File: config.mk
export PLATFORM = ihp-sg13g2
export DESIGN_NAME = regfile_wb_arbiter
export DESIGN_NICKNAME = d
export VERILOG_FILES = /design/src/rtl/regfile_wb_arbiter_pkg.sv /design/src/rtl/regfile_wb_arbiter_grant.sv /design/src/rtl/regfile_wb_arbiter.sv
export SDC_FILE = /design/constraint.sdc
export NUM_CORES = 1
export LEC_CHECK = 0
export ABC_CLOCK_PERIOD_IN_PS = 3400
export BUFFER_PORTS_ARGS = -buffer_cell sg13g2_buf_1
export CAP_MARGIN = 20
export CORE_MARGIN = 20
export CORE_UTILIZATION = 56
export CTS_CLUSTER_SIZE = 5
export DETAILED_ROUTE_END_ITERATION = 8
export GPL_TIMING_DRIVEN = 0
export PLACE_DENSITY = 0.88
export SYNTH_ARGS = -nofsm -noshare
export SYNTH_HDL_FRONTEND = slang
export SYNTH_SLANG_ARGS = --single-unit
File: constraint.sdc
create_clock -name clk -period 3.4 [get_ports clk]
set_input_delay 0 -clock clk [delete_from_list [all_inputs] [get_ports clk]]
set_output_delay 0 -clock clk [all_outputs]
set_load 0.1 [all_outputs]
File: src/rtl/regfile_wb_arbiter_pkg.sv
// Shared constants and types for the regfile writeback arbiter.
package regfile_wb_arbiter_pkg;
  localparam int WORD_W           = 32;
  localparam int DEF_SIZE         = 32;
  localparam int DEF_STARVE_LIMIT = 4;

  typedef enum logic [1:0] {
    GNT_NONE = 2'd0,
    GNT_ALU  = 2'd1,
    GNT_MEM  = 2'd2
  } grant_t;
endpackage

File: src/rtl/regfile_wb_arbiter_grant.sv
// Combinational grant select: MEM has fixed priority unless ALU has starved.
module wb_grant
  import regfile_wb_arbiter_pkg::*;
(
  input  logic   alu_valid,
  input  logic   mem_valid,
  input  logic   starved,
  output grant_t gnt
);
  always_comb begin
    gnt = GNT_NONE;
    if (alu_valid && mem_valid) gnt = starved ? GNT_ALU : GNT_MEM;
    else if (mem_valid)         gnt = GNT_MEM;
    else if (alu_valid)         gnt = GNT_ALU;
  end
endmodule

File: src/rtl/regfile_wb_arbiter.sv
// Regfile write-port arbiter between ALU and MEM writeback, with a
// pending-write scoreboard for decode stalls and a sticky protocol error.
module regfile_wb_arbiter
  import regfile_wb_arbiter_pkg::*;
#(
  parameter int SIZE         = DEF_SIZE,
  parameter int STARVE_LIMIT = DEF_STARVE_LIMIT,
  localparam int BITS        = $clog2(SIZE)
) (
  input  logic              clk,
  input  logic              reset,
  input  logic              alu_valid,
  input  logic [BITS-1:0]   alu_dest,
  input  logic [WORD_W-1:0] alu_data,
  output logic              alu_ready,
  input  logic              mem_valid,
  input  logic [BITS-1:0]   mem_dest,
  input  logic [WORD_W-1:0] mem_data,
  output logic              mem_ready,
  input  logic              issue_valid,
  input  logic [BITS-1:0]   issue_dest,
  output logic              rf_write,
  output logic [BITS-1:0]   rf_dest,
  output logic [WORD_W-1:0] rf_data,
  output logic [SIZE-1:0]   pending,
  output logic              err
);
  localparam int CW = $clog2(STARVE_LIMIT + 1);

  logic [CW-1:0]     starve_cnt;
  grant_t            gnt;
  logic              alu_gnt, mem_gnt, xfer, clr, issue_set;
  logic [BITS-1:0]   win_dest;
  logic [WORD_W-1:0] win_data;
  logic [SIZE-1:0]   pend_nxt;
  logic              err_nxt;

  wb_grant u_grant (
    .alu_valid (alu_valid),
    .mem_valid (mem_valid),
    .starved   (starve_cnt == CW'(STARVE_LIMIT)),
    .gnt       (gnt)
  );

  // Grants are suppressed while reset is held so nothing transfers.
  assign alu_gnt   = (gnt == GNT_ALU) && reset;
  assign mem_gnt   = (gnt == GNT_MEM) && reset;
  assign alu_ready = alu_gnt;
  assign mem_ready = mem_gnt;
  assign xfer      = alu_gnt || mem_gnt;
  assign win_dest  = mem_gnt ? mem_dest : alu_dest;
  assign win_data  = mem_gnt ? mem_data : alu_data;
  assign clr       = xfer && (win_dest != '0);
  assign issue_set = issue_valid && (issue_dest != '0);

  // Set wins over clear; an issue that retires against a same-cycle write is legal.
  always_comb begin
    pend_nxt = pending;
    err_nxt  = err;
    if (clr) pend_nxt[win_dest] = 1'b0;
    if (issue_set) pend_nxt[issue_dest] = 1'b1;
    if (issue_set && pending[issue_dest] && !(clr && win_dest == issue_dest)) err_nxt = 1'b1;
    if (clr && !pending[win_dest]) err_nxt = 1'b1;
  end

  always_ff @(posedge clk or negedge reset) begin
    if (!reset) begin
      rf_write   <= 1'b0;
      rf_dest    <= '0;
      rf_data    <= '0;
      pending    <= '0;
      err        <= 1'b0;
      starve_cnt <= '0;
    end else begin
      rf_write <= clr;
      if (xfer) begin
        rf_dest <= win_dest;
        rf_data <= win_data;
      end
      pending <= pend_nxt;
      err     <= err_nxt;
      if (alu_valid && !alu_gnt)
        starve_cnt <= (starve_cnt == CW'(STARVE_LIMIT)) ? starve_cnt : starve_cnt + 1'b1;
      else
        starve_cnt <= '0;
    end
  end
endmodule

==> results.py <==
metrics = {
    "setup_path": {
        "end_kind": "flop",
        "critPathKind": "in2reg",
        "worst_ep_required_time_ns": 3.62,
        "cp_cell_sequence": "buf_1, buf_1, buf_1, buf_1, buf_1, nand2_1, a21o_2, buf_8, buf_1, inv_4, buf_4, buf_1, buf_4, buf_1, a21oi_1, a221oi_1, nand4_1, a221oi_1, or3_1",
        "cpPeakStageDelay_ns": 0.27,
        "cp_max_fo": 8,
        "crit_path_start_kind": "primary input",
        "critPathMostFrequentCell": "sg13g2_buf_1",
        "cp.arrival_ns": 3.13,
        "critPathSlowestCell": "sg13g2_buf_1",
    },
    "floorplan": {
        "start_util_pct": 59.4,
        "i_o_pin_total": 157,
        "number_of_tap_cells_added_at_floorplan": 0,
        "std_cell_rows": 29,
        "die_width_um": 156,
        "dieHeight_um": 156,
        "floorplan.core_area_um2": 12600,
        "die_area_um2": 24300,
    },
    "timing": {
        "drv_fanout": 1,
        "timing_max_transition_violations_final": 0,
        "finalClockSkew_ns": 0.00518,
        "fin_crit_ns": 2.91,
        "hold_violations": 0,
        "worst_slew_pin_slew_ns": 0.463,
        "slew_headroom_pct": 81.5,
        "finalSetupViolations": 0,
        "max_freq_mhz": 343,
        "rsz0062_at_grt": "false",
        "final_min_period_over_clock_period_pct": 85.6,
        "setup_tns_final_ns": 0,
    },
    "grt": {
        "grt-ovfl-total": 0,
        "global_route_wire_length_before_repair_um": 38100,
        "vias_in_the_first_global_route": 4650,
        "grt_max_degree": 17,
        "grt_antenna_before_repair": 0,
        "gr-usage-all-layers_pct": 14.6,
    },
    "yosys": {
        "postSynthAreaPerCell_um2": 19.0,
        "synthDistinctLibCells": 31,
        "yosysSeqAreaShare_pct": 47.7,
        "post_synth_instance_area_um2": 7500,
        "synth_warnings": 1,
        "yosys_register_bits": 73,
        "postSynthNetCount": 479,
        "synthCells": 395,
    },
    "placed_design": {
        "io_buffers": 150,
        "gp_congestion": 0.561,
        "placed_cells": 576,
        "post-dp-hpwl_um": 15700,
    },
    "outcome": {
        "failing_checks": "fanout limit",
        "outcome": "complete, but fails checks",
    },
    "routing": {
        "post_drt_wl_per_cell_um": 39.0,
        "wirelength_um": 26300,
        "drt-initial-drc-count": 448,
        "ant_nets": 0,
        "per_cell_via_count_in_the_routed_design": 7.21,
        "route.detailed.drc": 0,
        "drt-pass1-iter-count": 4,
        "vias": 4869,
    },
    "clock_tree": {
        "cts_tree": "done",
        "post_cts_resize_count": 0,
        "root_buffer": "sg13g2_buf_4",
        "cts_inserted_buffers": 17,
        "clock_tree.htree_level_count": 4,
        "clk-insertion-delay-late_ns": 0.34,
        "clock-sinks": 73,
        "cts_max_path_buffers": 2,
        "worst_setup_hold_path_clk_slew_ns": 0.04,
    },
    "cells_and_area": {
        "final_layout_size_suffix_gt1_share_pct": 4.30,
        "layout.cells.non_filler": 675,
        "n_antenna_cell": 0,
        "finalNetCount": 754,
        "area_growth_synth_to_finish_pct": 39.6,
    },
    "hold_path": {
        "timing.hold.worst.class": "in2async",
    },
    "job": {
        "drv_cap": 0,
    },
    "power": {
        "peak_supply_drop_uv": 5200,
        "power.leakage_nw": 247,
        "power-per-cell-area_nw_per_um2": 314,
    },
}
[kinds of logic (layout without fill, tap and decap cells)]
| group | after synthesis | in the layout | synth area share (%) |
|---|---|---|---|
| compound gates | 92 | 92 | 11.8 |
| simple gates | 91 | 91 | 10.5 |
| mux | 89 | 89 | 24.2 |
| flops | 73 | 73 | 47.7 |
| buf+inv | 43 | 323 | 4.67 |
| xor+xnor | 6 | 6 | 1.16 |
| other cells | 1 | 1 | 0.0967 |
[path summary, 6_finish.rpt]
path / slack [ns] / from / cells past startpoint / endpoint
worst max-delay path: 0.49 / reset / 19 / err$_DFFE_PN0P_
worst min-delay path: 0.16 / reset / 3 / rf_data[22]$_DFFE_PN0P_
worst max register to register: 0.85 / starve_cnt[2]$_DFFE_PN0P_ / 13 / pending[2]$_DFF_PN0_
worst min register to register: 0.32 / pending[11]$_DFF_PN0_ / 2 / pending[11]$_DFF_PN0_
max in group asynchronous: 2.62 / reset / 5 / rf_data[10]$_DFFE_PN0P_
min in group clk: 0.20 / mem_dest[4] / 4 / rf_dest[4]$_DFFE_PN0P_
[per-layer routing]
| layer | routed length [um] | track usage [%] | part of all wire, % | vias to the layer above |
|---|---|---|---|---|
| Metal1 | - | - | - | 2050 |
| Metal5 | 45 | 0 | 0.17 | - |
| Metal4 | 2720 | 1.56 | 10 | 9 |
| Metal3 | 12000 | 22.6 | 45 | 420 |
| Metal2 | 11600 | 36.1 | 44 | 2390 |
[final cells by class]
cell class              instances  area, um2
clock buffers                  17        392
repair buffers                256       2540
clock inverters                 7       38.1
fillers                       367       2160
inverters                      11       65.3
plain buffers                  32        285
tie cells                       1       7.26
multi-input cells             278       3570
flip-flops and latches         73       3580
[per-stage QoR]
| step | hold WS, ns | setup WS (ns) | instance area, um2 | utilization, % | power, mW |
|---|---|---|---|---|---|
| floorplan | 0.0705 | 1.80 | 7500 | - | 2.31 |
| global placement | 0.184 | 0.209 | 8590 | 68.0 | 2.50 |
| detailed placement | 0.194 | 0.426 | 8820 | 69.8 | 2.53 |
| CTS | 0.143 | 0.779 | 10500 | 82.9 | 3.23 |
| global route | 0.154 | 0.424 | 10500 | 82.9 | 3.38 |
| finish | 0.161 | 0.489 | 10500 | 82.9 | 3.29 |
[state kept, by name, indices dropped and copies added (netlist names)]
| register | cells |
|---|---|
| err | 1 |
| pending | 31 |
| rf_data | 32 |
| rf_dest | 5 |
| rf_write | 1 |
| starve_cnt | 3 |
[synth_stat cells (all sizes together)]
cell type  count  share of area (%)
a221oi         6                1.2
a21oi         10                1.2
nand2         28                2.7
o21ai         72                8.7
a22oi          1               0.14
nand2b         5               0.60
and3           1               0.17
buf           32                3.8
inv           11               0.87
or3            1               0.17
or2            5               0.60
nand3         16                1.9
xnor2          6                1.2
nor4           2               0.29
nor3           9                1.1
tielo          1              0.097
nor2b          4               0.48
and2           4               0.48
mux2          79                 19
nand3b         3               0.51
nand4          3               0.44
nor2          10                1.0
a21o           3               0.53
dfrbpq        73                 48
mux4          10                5.1
[critical path, delay by kind of cell]
kind	cells	cell delay (ns)
AOI/OAI and AO/OA	4	0.79
buffers and inverters	12	1.86
and+or+nand+nor	3	0.47
[cell usage in the layout (no fill, tap or decap), drive strengths merged]
cell / count
buf: 230
mux2: 79
dlygate4sd3: 75
dfrbpq: 73
o21ai: 72
nand2: 28
inv: 18
nand3: 16
a21oi: 10
mux4: 10
nor2: 10
nor3: 9
xnor2: 6
a221oi: 6
nand2b: 5
or2: 5
and2: 4
nor2b: 4
nand4: 3
nand3b: 3
a21o: 3
nor4: 2
a22oi: 1
and3: 1
or3: 1
tielo: 1
[timing repair]
item / CTS / global route
endpoints found under the hold margin: 46 / 0
setup buffers: 0 / 0
hold buffers: 75 / 0
[where the power goes]
group / internal (mW) / total (mW) / switching [mW]
Combinational: 0.338 / 1.21 / 0.871
Clock: 0.361 / 0.614 / 0.253
Sequential: 1.37 / 1.47 / 0.101
Total: 2.07 / 3.29 / 1.22
Note: power is estimated with default switching activity, not from simulation.
